[src/rtl/serial_tx.sv]
// serial_tx: 8N1, LSB-first serial transmitter with a small byte FIFO.
// Bit timing comes from an internal divider of the osc clock.
module serial_tx #(
    parameter int unsigned CLKRATE  = 12_000_000,
    parameter int unsigned BAUDRATE = 9600,
    parameter int unsigned DEPTH    = 4
) (
    input  logic       osc,
    input  logic       rst,
    input  logic [7:0] data,
    input  logic       valid,
    output logic       ready,
    output logic       tx,
    output logic       busy
);

    localparam int unsigned DIVISOR = CLKRATE / BAUDRATE;
    localparam int unsigned CW      = $clog2(DIVISOR);
    localparam int unsigned AW      = $clog2(DEPTH);
    localparam int unsigned PW      = AW + 1;

    typedef enum logic [1:0] {StIdle, StStart, StData, StStop} state_e;

    logic [7:0]    mem [DEPTH];
    logic [PW-1:0] wr_ptr_q, rd_ptr_q;
    logic          full, empty, push, pop;
    logic [7:0]    head;

    state_e        state_q, state_d;
    logic [CW-1:0] cnt_q, cnt_d;
    logic [2:0]    bit_q, bit_d;
    logic [7:0]    shift_q, shift_d;
    logic          tx_q, tx_d;
    logic          baud_tick;

    // Extra pointer MSB distinguishes full from empty when the indices match.
    assign empty = (wr_ptr_q == rd_ptr_q);
    assign full  = (wr_ptr_q[AW] != rd_ptr_q[AW]) && (wr_ptr_q[AW-1:0] == rd_ptr_q[AW-1:0]);
    assign ready = !full;
    assign push  = valid && !full;
    assign head  = mem[rd_ptr_q[AW-1:0]];
    assign busy  = (state_q != StIdle) || !empty;
    assign tx    = tx_q;

    assign baud_tick = (cnt_q == CW'(DIVISOR - 1));

    always_ff @(posedge osc) begin
        if (push) begin
            mem[wr_ptr_q[AW-1:0]] <= data;
        end
    end

    always_ff @(posedge osc or posedge rst) begin
        if (rst) begin
            wr_ptr_q <= '0;
            rd_ptr_q <= '0;
        end else begin
            if (push) wr_ptr_q <= wr_ptr_q + PW'(1);
            if (pop)  rd_ptr_q <= rd_ptr_q + PW'(1);
        end
    end

    always_comb begin
        state_d = state_q;
        cnt_d   = cnt_q;
        bit_d   = bit_q;
        shift_d = shift_q;
        pop     = 1'b0;
        unique case (state_q)
            StIdle: begin
                if (!empty) begin
                    pop     = 1'b1;
                    shift_d = head;
                    cnt_d   = '0;
                    bit_d   = '0;
                    state_d = StStart;
                end
            end
            StStart: begin
                if (baud_tick) begin
                    cnt_d   = '0;
                    state_d = StData;
                end else begin
                    cnt_d = cnt_q + CW'(1);
                end
            end
            StData: begin
                if (baud_tick) begin
                    cnt_d   = '0;
                    shift_d = {1'b0, shift_q[7:1]};
                    bit_d   = bit_q + 3'd1;
                    if (bit_q == 3'd7) state_d = StStop;
                end else begin
                    cnt_d = cnt_q + CW'(1);
                end
            end
            StStop: begin
                if (baud_tick) begin
                    cnt_d = '0;
                    // Chain straight into the next start bit when bytes are waiting.
                    if (!empty) begin
                        pop     = 1'b1;
                        shift_d = head;
                        bit_d   = '0;
                        state_d = StStart;
                    end else begin
                        state_d = StIdle;
                    end
                end else begin
                    cnt_d = cnt_q + CW'(1);
                end
            end
            default: state_d = StIdle;
        endcase

        case (state_d)
            StStart: tx_d = 1'b0;
            StData:  tx_d = shift_d[0];
            default: tx_d = 1'b1;
        endcase
    end

    always_ff @(posedge osc or posedge rst) begin
        if (rst) begin
            state_q <= StIdle;
            cnt_q   <= '0;
            bit_q   <= '0;
            shift_q <= '0;
            tx_q    <= 1'b1;
        end else begin
            state_q <= state_d;
            cnt_q   <= cnt_d;
            bit_q   <= bit_d;
            shift_q <= shift_d;
            tx_q    <= tx_d;
        end
    end

endmodule

[config.mk]
export PLATFORM = asap7
export DESIGN_NAME = serial_tx
export DESIGN_NICKNAME = d
export VERILOG_FILES = /design/src/rtl/serial_tx.sv
export SDC_FILE = /design/constraint.sdc
export NUM_CORES = 1
export LEC_CHECK = 0
export ABC_CLOCK_PERIOD_IN_PS = 880
export BUFFER_PORTS_ARGS = -buffer_cell BUFx2_ASAP7_75t_R
export CORE_MARGIN = 1
export CORE_UTILIZATION = 35
export CORNER = WC
export DETAILED_ROUTE_END_ITERATION = 6
export GPL_ROUTABILITY_DRIVEN = 0
export GPL_TIMING_DRIVEN = 0
export PLACE_DENSITY_LB_ADDON = 0.15
export SYNTH_ARGS = -nofsm -noshare
export SYNTH_HDL_FRONTEND = slang
export SYNTH_SLANG_ARGS = --single-unit
[constraint.sdc]
# times in ps, capacitances in fF
create_clock -name osc -period 880 [get_ports osc]
set_input_delay 88 -clock osc [delete_from_list [all_inputs] [get_ports osc]]
set_output_delay 88 -clock osc [all_outputs]
set_load 5 [all_outputs]
==> impl_metrics.json, run 1 <==
{
  "ios": 14,
  "grt_pass1_wl_um": 1500,
  "drv_cap": 0,
  "seq_area_um2": 21.1,
  "grtUsageTotal": 0.0629,
  "fin_util": 0.407,
  "synth_top_area_cell": "DFFASRHQNx1",
  "drive_gt1_frac": 0.277,
  "cp_max_fo": 10,
  "timing.hold.ws_ps": 20.6,
  "num-fill-cells": 693,
  "cp_data_required_time_ps": 792,
  "die_area_um2": 190,
  "m2_length_um": 389,
  "fp.dieW_um": 13.8,
  "worst_pin_slew_ps": 132,
  "hold_violations": 0,
  "multi_input_area_um2": 23.9,
  "ctsResizeCount": 0,
  "wl_per_cell_um": 1.83,
  "netlist.area_leader.share": 0.241,
  "post-route-period-util": 0.672,
  "grt-ovfl-total": 0,
  "grt_max_degree": 20,
  "slew_headroom": 0.587,
  "max_freq_ghz": 1.69,
  "highest_layer": "M5",
  "cts_num_sinks": 63,
  "powerDensity_nw_per_um2": 4510,
  "core_area_um2": 137,
  "critical_path_class": "reg2out",
  "setup_violations": 0,
  "rows": 43,
  "cts-htree-levels": 3,
  "dr_wl_m4_um": 49,
  "cp-start-kind": "flip-flop",
  "root_buffer": "BUFx4",
  "async_flop_share": 0.492,
  "cellLeakagePower_uw": 0.642,
  "die_y_um": 13.8,
  "grt_pass1_vias": 3041,
  "synth.ff_latch_count": 63,
  "fin_worst_skew_ps": 6.12,
  "hpwlAfterDp_um": 658,
  "slowest_delay_ps": 130,
  "clock_latency_ps": 92,
  "synth-main-ff-cell": "DFFHQNx1",
  "syn_to_final_growth_pct": 14.0,
  "vias": 3244,
  "synth_area_leaders": "DFFASRHQNx1 24%, DFFHQNx1 19%, AO21x1 9.5%",
  "cts-hold-fix-buffers": 0,
  "clk_pin_slew_ps": 34,
  "clock_path_buffers": 2,
  "wl_m3_um": 463,
  "ir_worst_vdd_mv": 1.67,
  "critPathSlowestCell": "DFFASRHQNx1",
  "drt-initial-drc-count": 102,
  "cp.arrival_ps": 503,
  "period_minus_slack_ps": 591,
  "status": "finished, final reports clean",
  "yosysMostFrequentCell": "AO21x1",
  "numCtsBuffers": 9,
  "yosysUniqueCellTypes": 35,
  "fin_tns_setup_ps": 0,
  "post-cts-setup-buffer-count": 0,
  "hp-class": "in2async",
  "wl_um": 925,
  "ant_nets": 0,
  "route.detailed.drc": 0,
  "port_buffers": 13,
  "synthTopCellsByCount": "53 x AO21x1, 43 x INVx1, 36 x NOR2x1",
  "rsz0062_at_grt": "no",
  "antenna_cells": 0,
  "routed_via_density": 6.42,
  "ys_warn_count": 1,
  "cts_tree": "built",
  "syn_inst": 360,
  "drt_first_pass_iters": 4,
  "cp_common_cell": "BUFx2",
  "finalMaxSlewViolations": 0,
  "start_util": 0.357,
  "path_cells": "XNOR2x2 -> AND3x1 -> BUFx2 -> AND2x2 -> INVx1 -> BUFx2",
  "critPathCaptureType": "output pin",
  "seq_area_frac_synth": 0.432,
  "syn_area_um2": 48.8,
  "syn_area_per_cell_um2": 0.135,
  "nets": 426
}
[where the power goes]
part           switching, uW  total [uW]  internal (uW)
Sequential              14.3         107           92.5
Clock                   25.5        54.2           28.7
Combinational           37.9        89.5           51.2
Total                   77.6         251            172
[final timing paths]
path | start | endpoint | slack (ps) | cells after the start
min in group osc | data[5] | mem[1][5]$_DFFE_PP_ | 31 | 2
hold / removal | rst | bit_q[1]$_DFFE_PP0P_ | 21 | 2
setup / recovery | rd_ptr_q[1]$_DFFE_PP0P_ | busy | 289 | 6
hold reg to reg | cnt_q[10]$_DFFE_PP0P_ | cnt_q[10]$_DFFE_PP0P_ | 87 | 1
setup reg to reg | wr_ptr_q[0]$_DFFE_PP0P_ | tx$_DFF_PP1_ | 372 | 7
max in group asynchronous | rst | tx$_DFF_PP1_ | 746 | 3
[sequential cells by signal, summed over array words and instances, names as in the netlist]
register and count:
state_q 2, shift_q 8, rd_ptr_q 3, cnt_q 11, bit_q 3, tx 1, mem 32, wr_ptr_q 3
[final cells by class]
cell class              count  share of cell area
inverters                  44              0.0352
well taps                  86              0.0451
multi-input cells         233               0.430
flip-flops and latches     63               0.379
tie cells                  31              0.0244
clock buffers              11              0.0281
clock inverters             4             0.00577
plain buffers              19              0.0320
repair buffers             14              0.0197
[worst max-delay path: cells and delay by family (launching register included)]
kind                      cells  cell delay [ps]
and+or+nand+nor               2              101
xor gates and xnor gates      1               61
DFF                           1              130
buffers and inverters         3              116
[layout by cell type, fill, tap and decap left out, types with 9 or more instances in the layout]
| master | instances |
|---|---|
| INVx1 | 42 |
| AO21x1 | 53 |
| DFFASRHQNx1 | 31 |
| BUFx2 | 21 |
| OR3x1 | 11 |
| OAI21x1 | 10 |
| AND2x2 | 13 |
| NAND2x1 | 16 |
| DFFHQNx1 | 32 |
| NOR2x1 | 36 |
| OA211x2 | 15 |
| TIEHIx1 | 31 |
| OA21x2 | 14 |
| BUFx4 | 9 |
[cell families (layout without fill, tap and decap cells)]
logic type | after synthesis | count (layout) | share of synthesized area
DFF | 63 | 63 | 0.432
and+or+nand+nor | 110 | 110 | 0.206
buffers and inverters | 63 | 92 | 0.0763
xor gates and xnor gates | 12 | 12 | 0.0398
other | 1 | 31 | 0.000897
AOI/OAI and AO/OA | 111 | 111 | 0.244
[layer usage]
| metal | global-route usage | vias to the layer above |
|---|---|---|
| M1 | - | 1302 |
| M2 | 0.138 | 1828 |
| M3 | 0.128 | 91 |
| M4 | 0.0179 | 23 |
| M5 | 0.0241 | 0 |
| M6 | 0 | 0 |
| M7 | 0 | - |
[through the flow]
stage	worst slack, ps	cell area, um2	cells	power (uW)
after floorplan	407	50.1	390	189
after global placement	376	53.5	489	198
after detailed placement	377	53.7	490	199
after CTS	284	55.6	505	253
after global routing	262	55.6	505	261
final	289	55.6	505	251
No activity file was read; power rests on OpenSTA's default activity.
==> run 2: changes to the inputs <==
--- a/config.mk
+++ b/config.mk
@@ -5,7 +5,8 @@
 export SDC_FILE = /design/constraint.sdc
 export NUM_CORES = 1
 export LEC_CHECK = 0
-export ABC_CLOCK_PERIOD_IN_PS = 880
+export ABC_AREA = 1
+export ABC_CLOCK_PERIOD_IN_PS = 570
 export BUFFER_PORTS_ARGS = -buffer_cell BUFx2_ASAP7_75t_R
 export CORE_MARGIN = 1
 export CORE_UTILIZATION = 35
==> constraint.sdc (replaced) <==
# times in ps, capacitances in fF
create_clock -name osc -period 570 [get_ports osc]
set_input_delay 57 -clock osc [delete_from_list [all_inputs] [get_ports osc]]
set_output_delay 57 -clock osc [all_outputs]
set_load 5 [all_outputs]
==> impl_metrics.json, run 2 <==
{
  "critical_path_class": "reg2out",
  "cp.arrival_ps": 485,
  "vias": 3296,
  "fin_tns_setup_ps": 0,
  "finalMaxSlewViolations": 0,
  "die_area_um2": 200,
  "status": "finished, final reports clean",
  "yosysUniqueCellTypes": 34,
  "cp_max_fo": 10,
  "clk_pin_slew_ps": 32,
  "critPathSlowestCell": "DFFASRHQNx1",
  "grt_pass1_wl_um": 1520,
  "cts_num_sinks": 63,
  "ios": 14,
  "slowest_delay_ps": 127,
  "route.detailed.drc": 0,
  "hp-class": "in2async",
  "wl_per_cell_um": 1.71,
  "cts_tree": "built",
  "core_area_um2": 144,
  "fin_worst_skew_ps": 6.73,
  "ir_worst_vdd_mv": 1.48,
  "final_cell_mix": "65 x NOR2x1, 46 x AO21x1, 42 x INVx1",
  "syn_area_per_cell_um2": 0.134,
  "max_freq_ghz": 1.85,
  "period_minus_slack_ps": 542,
  "path_cells": "AND2x2 -> INVx1 -> BUFx3 -> NOR2x2 -> INVx2 -> BUFx2",
  "powerDensity_nw_per_um2": 6300,
  "nets": 464,
  "synth_area_leaders": "DFFASRHQNx1 23%, DFFHQNx1 18%, NOR2x1 11%",
  "cp_data_required_time_ps": 513,
  "cts-htree-levels": 3,
  "setup_violations": 0,
  "start_util": 0.360,
  "hpwlAfterDp_um": 696,
  "numCtsBuffers": 9,
  "power_uw": 374,
  "wl_um": 935,
  "fp.dieW_um": 14.2,
  "hold_violations": 0,
  "synth-main-ff-cell": "DFFHQNx1",
  "clock_path_buffers": 2,
  "r2r_setup_slack_ps": 91,
  "syn_inst": 386,
  "grt_pass1_vias": 3120,
  "routed_via_density": 6.04,
  "syn_area_um2": 51.7,
  "slew_headroom": 0.670,
  "grtUsageTotal": 0.0626,
  "fin_util": 0.413,
  "seq_area_frac_synth": 0.408,
  "drv_cap": 0,
  "ys_warn_count": 1,
  "drt_first_pass_iters": 4,
  "grt_max_degree": 19,
  "drive_gt1_frac": 0.225,
  "antenna_cells": 0,
  "drt-initial-drc-count": 60,
  "synth.ff_latch_count": 63,
  "post-route-period-util": 0.950,
  "die_y_um": 14.2,
  "critPathCaptureType": "output pin",
  "dp.cells": 518,
  "synthTopCellsByCount": "66 x NOR2x1, 46 x AO21x1, 43 x INVx1",
  "cellLeakagePower_uw": 0.709,
  "largest_reg_flops": 32,
  "layoutNonFillerInstCount": 546,
  "rr_worst_depth": 9,
  "clock_latency_ps": 93,
  "final_common_cell": "NOR2x1",
  "ant_nets": 0,
  "netlist.area_leader.share": 0.227,
  "cp-start-kind": "flip-flop",
  "root_buffer": "BUFx4",
  "port_buffers": 13,
  "worst_pin_slew_ps": 106,
  "rows": 44,
  "async_flop_share": 0.492,
  "syn_to_final_growth_pct": 14.8,
  "grt-ovfl-total": 0,
  "rsz0062_at_grt": "no",
  "reg2reg_to": "shift_q[4]$_DFFE_PP0P_",
  "timing.rr.start": "cnt_q[1]$_DFFE_PP0P_",
  "synth_top_area_cell": "DFFASRHQNx1",
  "yosysMostFrequentCell": "NOR2x1"
}
[run 2: changes by cell type in the layout (fill, tap and decap cells not counted), sizes merged, moves of 5 or more]
| cell | change |
|---|---|
| AND2 | -6 |
| XNOR2 | -5 |
| OAI21 | +9 |
| NOR2 | +32 |
| OR3 | -5 |
| OR4 | -8 |
| OA21 | -9 |
| OA211 | -15 |
| NAND2 | +17 |
| BUF | +13 |
| AOI21 | +18 |
| AO221 | -5 |
[run 2: where the power goes]
part / internal [uW] / leakage (uW) / switching (uW)
Sequential: 143 / 0.170 / 20.6
Combinational: 72.6 / 0.514 / 66.5
Clock: 32.6 / 0.0246 / 38.4
[run 2: repair_timing]
item | in CTS | in global routing
hold buffers | 8 | 1
setup endpoints to repair | 1 | 1
endpoints found under the hold margin | 31 | 4
resized for setup | 3 | 2
setup buffers | 3 | 0
[run 2: cell type report]
| class | instances | area [um2] |
|---|---|---|
| fillers | 737 | 84.3 |
| multi-input cells | 257 | 26.1 |
| flip-flops and latches | 63 | 21.1 |
| well taps | 88 | 2.57 |
| plain buffers | 18 | 2.52 |
| inverters | 47 | 2.13 |
| repair buffers | 26 | 2.06 |
| tie cells | 31 | 1.36 |
| clock buffers | 13 | 1.34 |
| clock inverters | 3 | 0.219 |
[run 2: worst max-delay path by stage]
| stage | startpoint | to | slack (ps) | depth (start not counted) |
|---|---|---|---|---|
| final | state_q[1]$_DFF_PP0_ | busy | 28 | 6 |
| after global routing | state_q[0]$_DFF_PP0_ | busy | 4 | 7 |
| after CTS | state_q[1]$_DFF_PP0_ | busy | 4 | 6 |
| after detailed placement | rd_ptr_q[0]$_DFFE_PP0P_ | busy | 70 | 7 |
| after global placement | rd_ptr_q[0]$_DFFE_PP0P_ | busy | 70 | 7 |
| after floorplan | rd_ptr_q[0]$_DFFE_PP0P_ | wr_ptr_q[2]$_DFFE_PP0P_ | 131 | 8 |
[run 2: layer usage]
layer  up-vias  share of wire  wire [um]  track usage
M3         100           0.49        462        0.125
M4          20          0.047         44       0.0181
M7           -              0          0            0
M2        1826           0.43        405        0.139
M5           0          0.024         22       0.0237
M6           0              0          0            0
M1        1350              -          -            -
[run 2: stage by stage]
step | setup slack, ps | hold WS, ps | instance area (um2)
2_1_floorplan | 131 | 69.7 | 53.0
3_3_place_gp | 69.7 | 84.6 | 56.6
3_5_place_dp | 70.0 | 85.4 | 56.8
4_1_cts | 3.76 | 2.12 | 59.3
5_1_grt | 4.10 | 2.76 | 59.4
6_report | 28.3 | 8.03 | 59.4
[run 2: cells by family after synthesis]
| group | after synthesis | synth area share |
|---|---|---|
| buf+inv | 65 | 0.0888 |
| other cells | 1 | 0.000846 |
| flops | 63 | 0.408 |
| xor+xnor | 11 | 0.0344 |
| compound gates | 110 | 0.224 |
| simple gates | 136 | 0.245 |
[run 2: critical path, delay by kind of cell, from the launching register on]
family,cells,cell delay [ps]
buffers and inverters,4,155
DFF,1,127
and+or+nand+nor,2,108
==> run 3: changes to the inputs <==
--- a/config.mk
+++ b/config.mk
@@ -15,6 +15,7 @@
 export GPL_ROUTABILITY_DRIVEN = 0
 export GPL_TIMING_DRIVEN = 0
 export PLACE_DENSITY_LB_ADDON = 0.15
+export RECOVER_POWER = 50
 export SYNTH_ARGS = -nofsm -noshare
 export SYNTH_HDL_FRONTEND = slang
 export SYNTH_SLANG_ARGS = --single-unit
==> impl_metrics.json, run 3 (synthesis gave the netlist of run 2 again) <==
{
  "largest_reg_flops": 32,
  "die_area_um2": 200,
  "pwr-share-clk": 0.191,
  "cp.arrival_ps": 484,
  "drt_first_pass_iters": 3,
  "drv_cap": 0,
  "cp_data_required_time_ps": 513,
  "final_cell_mix": "66 x NOR2x1, 46 x AO21x1, 43 x INVx1",
  "post-route-period-util": 0.949,
  "core_area_um2": 144,
  "fin_util": 0.410,
  "finalMaxSlewViolations": 0,
  "critPathSlowestCell": "DFFASRHQNx1",
  "slowest_delay_ps": 127,
  "fin_worst_skew_ps": 6.64,
  "ir_worst_vdd_mv": 1.48,
  "period_minus_slack_ps": 541,
  "drt-initial-drc-count": 60,
  "clock_latency_ps": 93,
  "intPower_uw": 246,
  "port_buffers": 13,
  "fin_tns_setup_ps": 0,
  "powerDensity_nw_per_um2": 6310,
  "wl_per_cell_um": 1.71,
  "cts_tree": "built",
  "hp-class": "in2reg",
  "grt_use_m3": 0.125,
  "critPathCaptureType": "output pin",
  "rsz0062_at_grt": "no",
  "timing.rr.start": "cnt_q[1]$_DFFE_PP0P_",
  "grt-ovfl-total": 0,
  "grt_max_degree": 19,
  "vias": 3275,
  "setup_violations": 0,
  "grt_pass1_wl_um": 1520,
  "nets": 464,
  "use_m4": 0.0181,
  "status": "finished, final reports clean",
  "numCtsBuffers": 9,
  "clk_pin_slew_ps": 35,
  "worst_pin_slew_ps": 196,
  "start_util": 0.360,
  "ant_nets": 0,
  "cts_num_sinks": 63,
  "cp-start-kind": "flip-flop",
  "cp_max_fo": 10,
  "wl_um": 933,
  "path_delay_family": "buffers and inverters",
  "worstSetupStartpoint": "state_q[1]$_DFF_PP0_",
  "hold_violations": 0,
  "routed_via_density": 6.00,
  "clock_path_buffers": 2,
  "syn_to_final_growth_pct": 14.0,
  "rows": 44,
  "p_comb_frac": 0.370,
  "busiest_layer": "M2",
  "final_common_cell": "NOR2x1",
  "route.detailed.drc": 0,
  "cts-htree-levels": 3,
  "power.net_switching_uw": 125,
  "drive_gt1_frac": 0.218,
  "crit_buf_inv": 4,
  "path_cells": "AND2x2 -> INVx1 -> BUFx3 -> NOR2x2 -> INVx2 -> BUFx2",
  "critical_path_class": "reg2out",
  "grtUsageTotal": 0.0626,
  "seq_power_share": 0.440,
  "root_buffer": "BUFx4",
  "antenna_cells": 0,
  "swShare": 0.336,
  "grt_pass1_vias": 3120,
  "max_freq_ghz": 1.85,
  "use_m2": 0.139,
  "min_from": "data[0]",
  "hpwlAfterDp_um": 696,
  "cellLeakagePower_uw": 0.694,
  "slew_headroom": 0.387,
  "ios": 14,
  "die_y_um": 14.2,
  "fp.dieW_um": 14.2
}
run 3: final cells by class:
| cell class | instances | area (um2) |
|---|---|---|
| multi-input combinational | 257 | 26.0 |
| buffer | 18 | 2.38 |
| inverter | 47 | 2.11 |
| clock buffer | 13 | 1.34 |
| tap | 88 | 2.57 |
| tie | 31 | 1.36 |
| fill | 740 | 84.7 |
| sequential | 63 | 21.1 |
| timing repair buffer | 26 | 1.90 |
| clock inverter | 3 | 0.219 |
run 3: layer usage:
metal	wire length, um	vias to the layer above
M1	-	1350
M2	408	1825
M3	461	80
M4	40	20
M5	22	0
M6	0	0
M7	0	-
run 3: power groups by stage:
stage | logic, uW | clock network [uW] | registers (uW)
3_5_place_dp | 134 | 0 | 168
5_1_grt | 145 | 76.7 | 165
6_report | 137 | 70.9 | 164
2_1_floorplan | 120 | 0 | 166
3_3_place_gp | 133 | 0 | 169
4_1_cts | 140 | 72.6 | 164
run 3: final timing paths:
path	end	slack, ps	depth (start not counted)
worst max register to register	shift_q[4]$_DFFE_PP0P_	66	9
min in group asynchronous	wr_ptr_q[0]$_DFFE_PP0P_	35	3
worst max-delay path	busy	29	6
worst min-delay path	mem[3][0]$_DFFE_PP_	25	3
max in group asynchronous	shift_q[5]$_DFFE_PP0P_	375	4
worst min register to register	bit_q[2]$_DFFE_PP0P_	86	1
run 3: metrics by stage:
stage	area (um2)	hold slack (ps)	worst slack (ps)	cells	total power, uW
final	59.0	25.5	29.2	546	372
after global routing	59.0	17.7	4.10	546	387
after CTS	59.3	2.12	3.76	545	376
after detailed placement	56.8	85.4	70.0	518	303
after global placement	56.6	84.6	69.7	517	302
after floorplan	53.0	69.7	131	416	286
run 3: worst register-to-register path, delay by kind of cell, from the launching register on:
kind            cells  stage delay [ps]
flops               1              111
simple gates        5              202
buf+inv             2               94
compound gates      2               67
run 3: what timing repair did:
item	4_1_cts	5_1_grt
setup endpoints to repair	1	1
hold buffers	8	1
endpoints found under the hold margin	31	4
setup buffers	3	0
gates resized for setup	3	2
